$ cat src/rtl/reg_pkg.sv
// Shared definitions for the register scoreboard: instruction field positions,
// the zero-register index and the field splitter used by the decode stage.
package reg_pkg;

  localparam int NREGS_DEF = 32;
  localparam int FIELD_W   = 5;
  localparam int RD_LSB    = 0;
  localparam int RN_LSB    = 5;
  localparam int RM_LSB    = 16;
  localparam int XZR_IDX   = 31;

  typedef logic [FIELD_W-1:0] reg_idx_t;

  typedef struct packed {
    reg_idx_t rm;
    reg_idx_t rn;
    reg_idx_t rd;
  } reg_fields_t;

  function automatic reg_fields_t split_fields(input logic [31:0] ibus);
    reg_fields_t f;
    f.rd = ibus[RD_LSB +: FIELD_W];
    f.rn = ibus[RN_LSB +: FIELD_W];
    f.rm = ibus[RM_LSB +: FIELD_W];
    return f;
  endfunction

endpackage

$ cat src/rtl/reg_onehot_dec.sv
// Register-field decoder: turns a 5-bit register index into an NREGS-wide
// one-hot select (all zeros when the index is beyond NREGS).
module reg_onehot_dec
  import reg_pkg::*;
#(
  parameter int NREGS = NREGS_DEF
) (
  input  logic [FIELD_W-1:0] i_field,
  output logic [NREGS-1:0]   o_onehot
);

  assign o_onehot = NREGS'(1) << i_field;

endmodule

$ cat src/rtl/reg_scoreboard.sv
// Issue-stage hazard controller: per-register busy bits, RAW/WAW stall and a
// saturating stall counter. Define REG_SCOREBOARD_FWD_EN to let a same-cycle
// writeback free its register for the hazard check (needs register-file bypass).
module reg_scoreboard
  import reg_pkg::*;
#(
  parameter int NREGS = NREGS_DEF,
  parameter int CNT_W = 16
) (
  input  logic             clk,
  input  logic             reset,
  input  logic [31:0]      ibus,
  input  logic             iss_valid,
  input  logic             uses_rn,
  input  logic             uses_rm,
  input  logic             writes_rd,
  output logic             iss_ready,
  output logic [NREGS-1:0] rn_sel,
  output logic [NREGS-1:0] rm_sel,
  output logic [NREGS-1:0] rd_sel,
  input  logic             wb_valid,
  input  logic [NREGS-1:0] wb_sel,
  input  logic             flush,
  output logic [NREGS-1:0] busy,
  output logic [CNT_W-1:0] stall_cnt
);

  localparam logic [NREGS-1:0] XZR_MASK =
    (XZR_IDX < NREGS) ? (NREGS'(1) << XZR_IDX) : '0;

  reg_fields_t      w_fields;
  logic [NREGS-1:0] w_wb_clr;
  logic [NREGS-1:0] w_busy_eff;
  logic [NREGS-1:0] w_busy_set;
  logic [NREGS-1:0] w_busy_nxt;
  logic             w_src_haz;
  logic             w_waw_haz;
  logic             w_issue;
  logic             w_stall;
  logic [NREGS-1:0] r_busy;
  logic [CNT_W-1:0] r_stall_cnt;

  assign w_fields = split_fields(ibus);

  reg_onehot_dec #(.NREGS(NREGS)) u_dec_rd (.i_field(w_fields.rd), .o_onehot(rd_sel));
  reg_onehot_dec #(.NREGS(NREGS)) u_dec_rn (.i_field(w_fields.rn), .o_onehot(rn_sel));
  reg_onehot_dec #(.NREGS(NREGS)) u_dec_rm (.i_field(w_fields.rm), .o_onehot(rm_sel));

  assign w_wb_clr = wb_valid ? wb_sel : '0;

`ifdef REG_SCOREBOARD_FWD_EN
  assign w_busy_eff = r_busy & ~w_wb_clr;
`else
  assign w_busy_eff = r_busy;
`endif

  assign w_src_haz = (uses_rn && |(w_busy_eff & rn_sel)) ||
                     (uses_rm && |(w_busy_eff & rm_sel));
  assign w_waw_haz = writes_rd && |(w_busy_eff & rd_sel);

  assign iss_ready = iss_valid && !flush && !w_src_haz && !w_waw_haz;
  assign w_issue   = iss_valid && iss_ready;
  assign w_stall   = iss_valid && !iss_ready;

  // NOTE: every always_comb output gets a default first, so no path leaves
  // a signal unassigned and no latch is inferred.
  always_comb begin
    w_busy_set = '0;
    if (w_issue && writes_rd) w_busy_set = rd_sel & ~XZR_MASK;
    // Clear before set: a register re-issued in its writeback cycle stays busy.
    w_busy_nxt = flush ? '0 : ((r_busy & ~w_wb_clr) | w_busy_set);
  end

  // NOTE: sequential state uses non-blocking assignments so every register
  // samples pre-edge values regardless of statement order.
  always_ff @(posedge clk or posedge reset) begin
    if (reset) begin
      r_busy      <= '0;
      r_stall_cnt <= '0;
    end else begin
      r_busy <= w_busy_nxt;
      if (w_stall && (r_stall_cnt != '1)) r_stall_cnt <= r_stall_cnt + CNT_W'(1);
    end
  end

  assign busy      = r_busy;
  assign stall_cnt = r_stall_cnt;

endmodule

$ cat config.mk
export PLATFORM = ihp-sg13g2
export DESIGN_NAME = reg_scoreboard
export DESIGN_NICKNAME = d
export VERILOG_FILES = /design/src/rtl/reg_pkg.sv /design/src/rtl/reg_onehot_dec.sv /design/src/rtl/reg_scoreboard.sv
export SDC_FILE = /design/constraint.sdc
export NUM_CORES = 1
export LEC_CHECK = 0
export ABC_AREA = 1
export BUFFER_PORTS_ARGS = -buffer_cell sg13g2_buf_1
export CAP_MARGIN = 20
export CORE_ASPECT_RATIO = 0.5
export CORE_UTILIZATION = 40
export CTS_CLUSTER_DIAMETER = 100
export DETAILED_ROUTE_END_ITERATION = 12
export GPL_TIMING_DRIVEN = 0
export PLACE_DENSITY = 0.69
export SLEW_MARGIN = 20
export SYNTH_ARGS = -nofsm -noshare
export SYNTH_HDL_FRONTEND = slang
export SYNTH_HIERARCHICAL = 1
export SYNTH_SLANG_ARGS = --single-unit
$ cat constraint.sdc
create_clock -name clk -period 2.2 [get_ports clk]
set_input_delay 0.44 -clock clk [delete_from_list [all_inputs] [get_ports clk]]
set_output_delay 0.44 -clock clk [all_outputs]
set_load 0.03 [all_outputs]
Word level (Yosys, flattened, before mapping):

Index checks and enable logic that the tools add are counted.

* bits in latches: 0
* flip-flop bits (word level): 48
* memories kept: 0
* input port bits: 72
* ROM bits: 0
* logic and storage cells: 34
* output and inout bits: 145
* memory bits (writable): 0

* div/mod/pow operators: 0
* mux-type cells: 3
* multipliers: 0
* eq/ne operators: 1
* reduce and logical (&&, ||, !) cells: 18
* $lt $le $gt $ge: 0
* shift operators: 3
* bitwise logic cells: 6
* add/sub/neg operators: 1

Operators by type and width (number)
* $and A32 B32 Y32: 4
* $reduce_or A32 Y1: 3
* $shl A1 B5 Y32 const A: 3
* $mux W32: 2
* $not A32 Y32: 1
* $or A32 B32 Y32: 1
* $mux W31: 1
* $add A16 B1 Y16 const B: 1
* $ne A16 B16 Y1 const B: 1
* $logic_and A1 B1 Y1: 10
* $logic_not A1 Y1: 4
* $logic_or A1 B1 Y1: 1

Longest topological paths before layout:

Gate-level depths: netlist of the first run.

* word-level depth: 13
* mapped depth: 18
* mapped depth without buffers: 17

Modules after synthesis:

Netlist of the first run, hierarchy kept.

By module, submodules not included
* reg_scoreboard: sequential area each 2351.5 µm², area an instance 5679.1 µm², cells an instance 465, instances 1
* reg_onehot_dec: sequential area each 0.0 µm², area an instance 580.6 µm², cells an instance 57, instances 3

Worst setup path after synthesis of the first run:

OpenSTA, ideal clock, no wires.

* kind: input to register
* start: input ibus[4]
* end: register r_stall_cnt[13] (netlist: stall_cnt[13])
* stages on the path: 17
* data arrival time: 1.903 ns
* data required time: 2.082 ns
* setup slack: 0.179 ns
* buffers on the path: 3
* library setup time: 0.118 ns
* path through: buf_8 inv_4 buf_8 nor3_1 nand2_1 o21ai_1 a21oi_1 nand2_1 nor2_1 a21oi_1 nor2_1 nand2_1 nand2_1 inv_2 buf_1 nand3_1 nand2_1

* cells in the longest elaborated chain, start to end: 9

RTL lines
* start: declaration: line reg_scoreboard.sv:12 `input logic [31:0] ibus,`
* $shl A1 B5 Y32: line reg_onehot_dec.sv:12 `assign o_onehot = NREGS'(1) << i_field;`
* named net rd_sel[22]: line reg_scoreboard.sv:20 `output logic [NREGS-1:0] rd_sel,`
* $and A32 B32 Y32: line reg_scoreboard.sv:59 `assign w_waw_haz = writes_rd && |(w_busy_eff & rd_sel);`
* $reduce_or A32 Y1: line reg_scoreboard.sv:59
* $logic_and A1 B1 Y1: line reg_scoreboard.sv:59
* $logic_not A1 Y1: line reg_scoreboard.sv:61 `assign iss_ready = iss_valid && !flush && !w_src_haz && !w_waw_haz;`
* $logic_and A1 B1 Y1: line reg_scoreboard.sv:61
* $logic_not A1 Y1: line reg_scoreboard.sv:63 `assign w_stall = iss_valid && !iss_ready;`
* $logic_and A1 B1 Y1: line reg_scoreboard.sv:63
* $logic_and A1 B1 Y1: line reg_scoreboard.sv:82 `if (w_stall && (r_stall_cnt != '1)) r_stall_cnt <= r_stall_cnt + CNT_W'(1);`
* end signal: assignment: line reg_scoreboard.sv:82
* end: declaration: line reg_scoreboard.sv:41 `logic [CNT_W-1:0] r_stall_cnt;`

The timed path passes the listed nets, and every way through them passes these cells.
A chain may end at the register's enable or synchronous reset.

Worst setup path in the final report of the first run:

* start: input ibus[1]
* end: output iss_ready

* cells in the longest elaborated chain, start to end: 6

RTL lines
* $shl A1 B5 Y32: line reg_onehot_dec.sv:12
* $and A32 B32 Y32: line reg_scoreboard.sv:59
* $reduce_or A32 Y1: line reg_scoreboard.sv:59
* $logic_and A1 B1 Y1: line reg_scoreboard.sv:59
* $logic_not A1 Y1: line reg_scoreboard.sv:61
* $logic_and A1 B1 Y1: line reg_scoreboard.sv:61
* end: declaration: line reg_scoreboard.sv:17 `output logic iss_ready,`

No other way between the ends.

==> results of run 1 <==
[power breakdown]
part	total [mW]	switching, mW	internal, mW
clock network	0.521	0.220	0.301
registers	1.26	0.0263	1.23
logic	0.382	0.242	0.140
[registers in the layout (all words and copies together), names as in the netlist]
register / count
busy: 32
stall_cnt: 16
[what timing repair did]
action / in CTS / in global routing
setup buffers: 0 / 17
pin swaps: 1 / 17
resized for setup: 9 / 60
hold buffers: 0 / 0
setup endpoints to repair: 34 / 36
hold endpoints to repair: 0 / 0
[critical path: cells and delay by family]
family	cells	cell delay, ps
buf+inv	6	540
compound gates	1	100
simple gates	9	610
[cells in the mapped netlist (4+ instances only)]
library cell | n | area share (%)
buf_4 | 5 | 0.98
buf_8 | 13 | 4.1
nor2b_1 | 27 | 3.3
xor2_1 | 5 | 0.98
dfrbpq_1 | 48 | 32
buf_1 | 11 | 1.1
nor3_1 | 51 | 6.2
inv_4 | 6 | 0.88
a21oi_1 | 39 | 4.8
o21ai_1 | 52 | 6.4
inv_2 | 7 | 0.68
nand2_1 | 138 | 13
inv_1 | 82 | 6.0
xnor2_1 | 4 | 0.78
nor2_1 | 51 | 5.0
nand3_1 | 55 | 6.7
nor2_2 | 9 | 1.3
a21o_1 | 15 | 2.6
[routing by layer]
layer | wire (µm) | vias up
Metal5 | 14 | -
Metal4 | 1880 | 5
Metal3 | 10200 | 261
Metal2 | 13400 | 2445
Metal1 | - | 2567
[kinds of logic after synthesis]
logic type	share of synthesized area (%)
XOR/XNOR	1.76
AND/OR/NAND/NOR	38.4
buffers and inverters	14.5
flip-flops	31.7
AO/OA/AOI/OAI	13.7
[metrics by stage]
stage               cells  TNS, ps  hold slack (ps)  total power [mW]  setup slack, ps
detailed placement    861    -8820              292              1.62             -290
global route          887    -75.8              327              2.23            -26.6
global placement      830    -2880              287              1.60             -216
floorplan             636        0              361              1.49              179
CTS                   870        0              300              2.14             5.52
finish                887        0              297              2.16             84.1
[how the worst max path moves through the flow]
stage	from	endpoint	cells past startpoint
6_report	ibus[1]	iss_ready	16
3_5_place_dp	ibus[3]	stall_cnt[1]	20
4_1_cts	ibus[2]	stall_cnt[1]	17
3_3_place_gp	ibus[2]	stall_cnt[8]	16
2_1_floorplan	ibus[4]	stall_cnt[13]	17
5_1_grt	ibus[3]	stall_cnt[2]	19
[layout make-up]
class                   instances  share of cell area [%]
flip-flops and latches         48                    24.1
inverters                      98                    6.33
multi-input cells             461                    43.1
plain buffers                  29                    4.71
clock buffers                   9                    2.18
repair buffers                242                    19.6
==> out/metrics.csv, run 1 <==
stage;metric;value;unit
final_layout;finalNetCount;961;
critical_path;crit_top_cell;nand2_1;
die;dieArea;0.0299;mm²
sta;max-slew-margin-rel;90.0;%
synthesis;yosysWarnings;6;
final_layout;final.fill_count;1132;
final_layout;diodes;0;
grt;grt_first_pass_wirelength;36200;µm
pwr;ir_drop;5.83;mV
critical_path;r2r_end;stall_cnt[1];
worst_hold_path;worstHoldEndpoint;stall_cnt[3];
final_layout;final_common_cell;buf_1;
sta;finClkSkew;4.73;ps
sta;post-route-period-util;96.2;%
clock_network;cts_tree;built;
critical_path;slowest_stage;buf_1;
grt;globalRouteOverflowTotal;0;
clock_network;ctsLongestPathBuffers;2;
sta;rsz0062_at_grt;yes;
grt;grt_start_max_net_pins;9;
detailed_routing;dr_total_vias;5278;
critical_path;endpoint_kind;output pin;
final_layout;multiInputGateArea;0.00420;mm²
critical_path;arrival;1680;ps
final_layout;syn_to_final_growth;31.3;%
detailed_routing;firstDrtPassIters;5;
final_layout;design_area;0.00974;mm²
synthesis;synth-seq-cells;48;
critical_path;crit_chain;buf_1 -> inv_2 -> nand3_1 -> buf_4 -> buf_1 -> nor3_2 -> nand2_1 -> nand2_1 -> nor2_1 -> nand2_1 -> nor2_1 -> a21oi_1 -> nor2_2 -> nand2_2 -> inv_1 -> buf_8;
job;drv_cap;0;
critical_path;slowest_delay;130;ps
final_layout;seq_area;0.00235;mm²
synthesis;yosysSeqAreaShare;31.7;%
critical_path;reg2reg_depth;13;
critical_path;r2r_slack;240;ps
synthesis;ys_types;26;
sta;slew_violations;0;
grt;grt_busiest_layer;Metal2;
sta;drv_fanout;0;
worst_hold_path;min_path_cells;2;
synthesis;syn_area;0.00742;mm²
die;die-height;131;µm
placement;dp_hpwl;21200;µm
detailed_routing;drt_iter0_drc;508;
detailed_routing;totalWireLength;25500;µm
grt;antenna_found_initial;0;
pwr;leakagePower;562;nW
die;tap_cells;0;
synthesis;synth_nets;708;
grt;track_usage;10.7;%
clock_network;htree_num_levels;3;
pwr;powerDensity;222;mW/mm²
clock_network;cts_buffers;9;
clock_network;clock_latency;180;ps
detailed_routing;wire_per_inst;28.8;µm
die;die_w;228;µm
grt;use_metal2;28.3;%
synthesis;synthFlopType;dfrbpq_1;
synthesis;syn_area_per_cell;11.7;µm²
critical_path;start_kind;primary input;
detailed_routing;vias_per_cell;5.95;
final_layout;most-common-layout-cells;220 x buf_1, 136 x nand2_1, 82 x inv_1;
die;rows;25;
placement;gp_congestion;0.510;
final_layout;drive_above_1_share;14.4;%
die;initial_core_util;40.9;%
critical_path;cp.required;1760;ps
placement;placement.io_buffers;194;
sta;hold_violations;0;
outcome;status;complete, no violations;
sta;fmax;0.473;GHz
die;core_region_area;0.0181;mm²
critical_path;crit_fanout;6;
clock_network;path_clk_slew;30;ps
critical_path;crit_type;primary input to output pin;
detailed_routing;drc;0;
placement;postPlaceCellArea;0.00905;mm²
worst_hold_path;hold_path_startpoint;stall_cnt[3];
sta;tightest_slew;251;ps
detailed_routing;drtAntennaViolNets;0;
grt;grt_pass1_vias;4779;
die;ios;217;
synthesis;syn_inst;636;
final_layout;post-route-util;53.7;%
worst_hold_path;hold_path.class;flop to flop;
sta;setup_viol_count_final;0;
clock_network;clockRootBuffer;buf_8;
critical_path;r2r_start;stall_cnt[0];
clock_network;clkSinkCount;48;
grt;use_metal4;0.441;%
sta;period_minus_slack;2120;ps
grt;metal3_usage;15.5;%
No activity file was read; power rests on OpenSTA's default activity.
==> run 2, diff against run 1 <==
--- a/config.mk
+++ b/config.mk
@@ -9,11 +9,11 @@
 export BUFFER_PORTS_ARGS = -buffer_cell sg13g2_buf_1
 export CAP_MARGIN = 20
 export CORE_ASPECT_RATIO = 0.5
-export CORE_UTILIZATION = 40
-export CTS_CLUSTER_DIAMETER = 100
+export CORE_UTILIZATION = 50
+export CTS_CLUSTER_DIAMETER = 120
 export DETAILED_ROUTE_END_ITERATION = 12
 export GPL_TIMING_DRIVEN = 0
-export PLACE_DENSITY = 0.69
+export PLACE_DENSITY = 0.83
 export SLEW_MARGIN = 20
 export SYNTH_ARGS = -nofsm -noshare
 export SYNTH_HDL_FRONTEND = slang
==> out/metrics.csv, run 2 (synthesized netlist as in run 1, its figures left out) <==
stage;metric;value;unit;change
outcome;status;complete, no violations;;
sta;hold_violations;0;;unchanged
die;core_region_area;0.0143;mm²;-21%
die;ios;217;;unchanged
detailed_routing;drtAntennaViolNets;0;;unchanged
critical_path;arrival;1690;ps;about the same
final_layout;diodes;0;;unchanged
grt;grt_first_pass_wirelength;35100;µm;-2.9%
critical_path;start_kind;primary input;;
sta;post-route-period-util;97.0;%;+0.83 points
final_layout;drive_above_1_share;13.9;%;-0.53 points
critical_path;crit_type;primary input to output pin;;
clock_network;clock_latency;170;ps;about the same
final_layout;design_area;0.00972;mm²;-0.24%
detailed_routing;drt_iter0_drc;481;;-5.3%
placement;gp_congestion;0.514;;+0.73%
worst_hold_path;hold_path.class;flop to flop;;
detailed_routing;metal3_length;10400;µm;+2.1%
clock_network;clockRootBuffer;buf_8;;
sta;max-slew-margin-rel;90.7;%;+0.71 points
sta;finalSetupTns;0;ps;unchanged
sta;slew_violations;0;;unchanged
grt;antenna_found_initial;0;;unchanged
detailed_routing;firstDrtPassIters;5;;unchanged
clock_network;htree_num_levels;3;;unchanged
grt;globalRouteOverflowTotal;0;;unchanged
clock_network;cts_buffers;9;;unchanged
clock_network;clkSinkCount;48;;unchanged
final_layout;final.fill_count;764;;-33%
clock_network;cts_tree;built;;
clock_network;cts_hold_buf;0;;unchanged
clock_network;path_clk_slew;30;ps;about the same
placement;placement.io_buffers;194;;unchanged
job;drv_cap;0;;unchanged
critical_path;r2r_start;stall_cnt[0];;
detailed_routing;metal4_length;1750;µm;-6.8%
worst_hold_path;hold_path_startpoint;stall_cnt[13];;
die;rows;22;;-12%
grt;grt_start_max_net_pins;9;;unchanged
sta;tightest_slew;233;ps;-17.7 ps
detailed_routing;totalWireLength;24500;µm;-4.0%
final_layout;multiInputGateArea;0.00418;mm²;-0.35%
final_layout;finalNonFillerCells;892;;+0.56%
critical_path;startpoint;ibus[19];;
critical_path;cp.required;1760;ps;about the same
sta;fmax;0.469;GHz;-0.86%
final_layout;largest_register_ff_count;32;;unchanged
placement;dp_hpwl;20200;µm;-4.7%
final_layout;post-route-util;68.0;%;+14 points
detailed_routing;dr_total_vias;5355;;+1.5%
die;dieArea;0.0251;mm²;-16%
sta;setup_viol_count_final;0;;unchanged
die;die_w;207;µm;-8.9%
critical_path;crit_fanout;8;;+2
final_layout;finalNetCount;966;;+0.52%
die;tap_cells;0;;unchanged
detailed_routing;metal2_length;12300;µm;-8.3%
final_layout;syn_to_final_growth;31.0;%;
pwr;ir_drop;4.45;mV;-24%
final_layout;seq_area;0.00235;mm²;unchanged
final_layout;most-common-layout-cells;227 x buf_1, 136 x nand2_1, 82 x inv_1;;
sta;period_minus_slack;2130;ps;+18.3 ps
grt;grt_pass1_vias;4889;;+2.3%
sta;finClkSkew;5.09;ps;+0.358 ps
sta;holdWs;305;ps;+8.74 ps
final_layout;final_common_cell;buf_1;;
clock_network;ctsLongestPathBuffers;2;;unchanged
detailed_routing;drc;0;;unchanged
pwr;leakagePower;334;nW;-40%
sta;drv_fanout;0;;unchanged
grt;track_usage;12.5;%;+1.7 points
detailed_routing;vias_per_cell;6.00;;+0.89%
pwr;powerDensity;221;mW/mm²;-0.23%
die;initial_core_util;51.9;%;+11 points
placement;postPlaceCellArea;0.00905;mm²;unchanged
critical_path;endpoint_kind;output pin;;
detailed_routing;wire_per_inst;27.4;µm;-4.6%
die;die-height;121;µm;-7.7%
placement;place_inst;861;;unchanged
==> run 2: changes by cell type in the layout (fill, tap and decap cells not counted), sizes merged <==
cell / delta
buf: +5
==> run 2: worst paths after layout <==
check                                      to  slack (ps)  depth (start not counted)
worst min register to register  stall_cnt[13]         310                          2
worst min-delay path            stall_cnt[13]         310                          2
worst max-delay path                iss_ready          70                         16
min in group asynchronous            busy[29]         680                          3
max in group asynchronous            busy[12]        1160                          4
worst max register to register   stall_cnt[1]         240                         14
==> run 2: stage by stage <==
step	total power, mW	setup WS (ps)
finish	2.15	65.7
global route	2.22	-44.2
CTS	2.13	7.12
detailed placement	1.62	-252
global placement	1.60	-171
floorplan	1.49	179
==> run 2: worst max-delay path: stages <==
cell     delay, ps
buf_2           90
inv_4           40
buf_8           70
buf_2          110
nand3_1         70
nor2_1          60
nand2_1         50
nand2_1         50
inv_1           40
nand4_1        110
nor3_2         140
a21oi_2         90
nor2_1          90
nand2_2         80
inv_1           50
buf_4          110
==> run 2: layer usage <==
| metal | vias up | GRT usage (%) | share of wire, % |
|---|---|---|---|
| Metal1 | 2597 | - | - |
| Metal2 | 2450 | 32.6 | 50 |
| Metal3 | 304 | 18.7 | 43 |
| Metal4 | 4 | 0.221 | 7.2 |
| Metal5 | - | 0 | 0.049 |
==> run 2: timing repair <==
| item | 4_1_cts | 5_1_grt |
|---|---|---|
| hold endpoints to repair | 0 | 0 |
| pin swaps | 2 | 25 |
| setup endpoints to repair | 28 | 37 |
| setup buffers | 2 | 20 |
| resized for setup | 15 | 44 |
==> run 2: power breakdown <==
| part | internal (mW) | switching (mW) | total [mW] |
|---|---|---|---|
| Clock | 0.301 | 0.213 | 0.514 |
| Combinational | 0.137 | 0.241 | 0.378 |
| Sequential | 1.23 | 0.0274 | 1.26 |
==> run 2: final cells by class <==
cell class	count	share of cell area [%]
flip-flops and latches	48	24.2
multi-input cells	461	43.0
clock buffers	9	2.18
plain buffers	29	4.72
inverters	98	6.35
repair buffers	247	19.5
==> run 3, diff against run 2 <==
--- a/config.mk
+++ b/config.mk
@@ -6,14 +6,15 @@
 export NUM_CORES = 1
 export LEC_CHECK = 0
 export ABC_AREA = 1
+export ABC_CLOCK_PERIOD_IN_PS = 1900
 export BUFFER_PORTS_ARGS = -buffer_cell sg13g2_buf_1
 export CAP_MARGIN = 20
 export CORE_ASPECT_RATIO = 0.5
-export CORE_UTILIZATION = 50
+export CORE_UTILIZATION = 45
 export CTS_CLUSTER_DIAMETER = 120
 export DETAILED_ROUTE_END_ITERATION = 12
 export GPL_TIMING_DRIVEN = 0
-export PLACE_DENSITY = 0.83
+export PLACE_DENSITY = 0.79
 export SLEW_MARGIN = 20
 export SYNTH_ARGS = -nofsm -noshare
 export SYNTH_HDL_FRONTEND = slang
==> constraint.sdc (replaced) <==
create_clock -name clk -period 1.9 [get_ports clk]
set_input_delay 0.38 -clock clk [delete_from_list [all_inputs] [get_ports clk]]
set_output_delay 0.38 -clock clk [all_outputs]
set_load 0.03 [all_outputs]
==> out/metrics.csv, run 3 (synthesized netlist as in run 1, its figures left out) <==
stage;metric;value;unit;change
die;initial_core_util;47.2;%;-4.8 points
final_layout;drive_above_1_share;20.6;%;+6.7 points
job;drv_cap;0;;unchanged
critical_path;crit_chain;buf_2 -> inv_2 -> nand3_1 -> buf_4 -> nor3_2 -> inv_1 -> o21ai_1 -> nor2_1 -> nand2_1 -> nor2_2 -> nand3_1 -> a21oi_2 -> nand2_2 -> inv_2 -> buf_8;;
pwr;power_switching;588;µW;+22%
critical_path;slowest_delay;120;ps;-20 ps
detailed_routing;drt_iter0_drc;619;;+29%
critical_path;crit_type;primary input to output pin;;
die;die_w;217;µm;+4.5%
sta;setup_viol_count_final;0;;unchanged
placement;gp_congestion;0.564;;+9.8%
critical_path;r2r_start;stall_cnt[0];;
grt;antenna_found_initial;0;;unchanged
critical_path;endpoint_kind;output pin;;
sta;tightest_slew;259;ps;+26.3 ps
grt;grt_first_pass_wirelength;38500;µm;+9.5%
critical_path;arrival;1500;ps;-190 ps
sta;post-route-period-util;99.1;%;
worst_hold_path;hold_path.class;flop to flop;;
final_layout;final_common_cell;buf_1;;
worst_hold_path;worstHoldEndpoint;stall_cnt[3];;
final_layout;largest_register_ff_count;32;;unchanged
die;core_region_area;0.0157;mm²;+10%
sta;setup_ws;16.5;ps;-49.2 ps
outcome;status;complete, no violations;;
detailed_routing;drc;0;;unchanged
clock_network;ctsLongestPathBuffers;2;;unchanged
pwr;leakagePower;388;nW;+16%
detailed_routing;dr_total_vias;5658;;+5.7%
worst_hold_path;hold_path_startpoint;stall_cnt[3];;
detailed_routing;wire_per_inst;29.0;µm;+5.6%
critical_path;slowest_stage;nand3_1;;
final_layout;diodes;0;;unchanged
final_layout;most-common-layout-cells;252 x buf_1, 131 x nand2_1, 80 x inv_1;;
critical_path;r2r_end;stall_cnt[2];;
sta;rsz0062_at_grt;yes;;
critical_path;start_kind;primary input;;
clock_network;htree_num_levels;3;;unchanged
grt;grt_start_max_net_pins;9;;unchanged
die;rows;23;;+4.5%
sta;period_minus_slack;1880;ps;
sta;max-slew-margin-rel;89.7;%;-1.1 points
pwr;seqPwrFrac;56.7;%;-1.8 points
sta;finalSetupTns;0;ps;unchanged
detailed_routing;firstDrtPassIters;5;;unchanged
clock_network;clockRootBuffer;buf_8;;
pwr;p_sw_share;22.8;%;+0.43 points
pwr;ir_drop;5.28;mV;+19%
grt;globalRouteOverflowTotal;0;;unchanged
pwr;powerDensity;240;mW/mm²;+8.5%
final_layout;syn_to_final_growth;44.6;%;
final_layout;finalNetCount;1008;;+4.3%
placement;placement.io_buffers;194;;unchanged
sta;drv_fanout;0;;unchanged
clock_network;clkSinkCount;48;;unchanged
die;ios;217;;unchanged
detailed_routing;drtAntennaViolNets;0;;unchanged
sta;hold_violations;0;;unchanged
placement;place_ws;-646;ps;-394 ps
critical_path;reg2reg_depth;13;;-1
detailed_routing;totalWireLength;27100;µm;+11%
placement;dp_hpwl;21200;µm;+4.8%
critical_path;r2r_slack;70;ps;-170 ps
pwr;combinationalPowerShare;20.0;%;+2.4 points
clock_network;cts_buffers;9;;unchanged
grt;grt_pass1_vias;5234;;+7.1%
die;die-height;126;µm;+3.8%
clock_network;clock_latency;180;ps;about the same
sta;finClkSkew;3.11;ps;-1.98 ps
critical_path;crit_fanout;6;;-2
clock_network;cts_tree;built;;
sta;fmax;0.531;GHz;
die;dieArea;0.0273;mm²;+8.5%
die;tap_cells;0;;unchanged
critical_path;startpoint;ibus[5];;
sta;holdWs;303;ps;-2.68 ps
worst_hold_path;min_path_cells;2;;unchanged
critical_path;cp.required;1520;ps;-240 ps
clock_network;path_clk_slew;30;ps;about the same
grt;track_usage;12.4;%;-0.024 points
pwr;internal_power;1.99;mW;+19%
detailed_routing;vias_per_cell;6.06;;+0.91%
pwr;clockPowerShare;23.3;%;-0.6 points
sta;slew_violations;0;;unchanged
clock_network;cts_hold_buf;0;;unchanged
-- run 3: changes by cell type in the layout (fill, tap and decap cells not counted), sizes merged --
cell  before  now
buf      285  327
-- run 3: how the worst max path moves through the flow --
stage	endpoint	slack, ps	depth (start not counted)
floorplan	stall_cnt[13]	8	14
global placement	stall_cnt[8]	-410	16
detailed placement	stall_cnt[2]	-650	19
CTS	iss_ready	0.09	16
global route	stall_cnt[2]	-110	13
finish	iss_ready	20	15
-- run 3: cell type report --
| cell class | count | area, µm² |
|---|---|---|
| multi-input combinational | 461 | 4450 |
| sequential | 48 | 2360 |
| clock buffer | 9 | 212 |
| buffer | 28 | 457 |
| timing repair buffer | 290 | 2630 |
| inverter | 98 | 624 |
| fill | 798 | 5000 |
-- run 3: power by group through the flow --
stage               combinational, mW  sequential [mW]  clock, mW
finish                          0.516             1.46      0.600
global route                    0.547             1.46      0.644
CTS                             0.461             1.46      0.606
detailed placement              0.421             1.47          0
global placement                0.397             1.47          0
floorplan                       0.240             1.50          0
-- run 3: metal layers --
layer,wire [µm],vias to the layer above,track usage [%]
Metal5,64,-,0
Metal2,13500,2590,32.8
Metal3,10900,387,18.1
Metal4,2530,10,0.799
Metal1,-,2671,-
-- run 3: timing repair --
item	in CTS	in global routing
setup buffers	29	36
pin swaps	32	46
resized for setup	71	64
endpoints found under the setup margin	48	41
-- run 3: worst max-delay path, delay by kind of cell --
| kind | cells | cell delay (ps) |
|---|---|---|
| AO/OA/AOI/OAI | 2 | 150 |
| buffers and inverters | 6 | 440 |
| AND/OR/NAND/NOR | 7 | 550 |
-- run 3: metrics by stage --
step	power, mW	cell area, µm²	util (%)	cells
2_1_floorplan	1.74	7710	-	636
3_3_place_gp	1.87	9120	58.0	830
3_5_place_dp	1.89	9340	59.4	861
4_1_cts	2.52	10100	64.3	899
5_1_grt	2.65	10700	68.2	934
6_report	2.58	10700	68.2	934
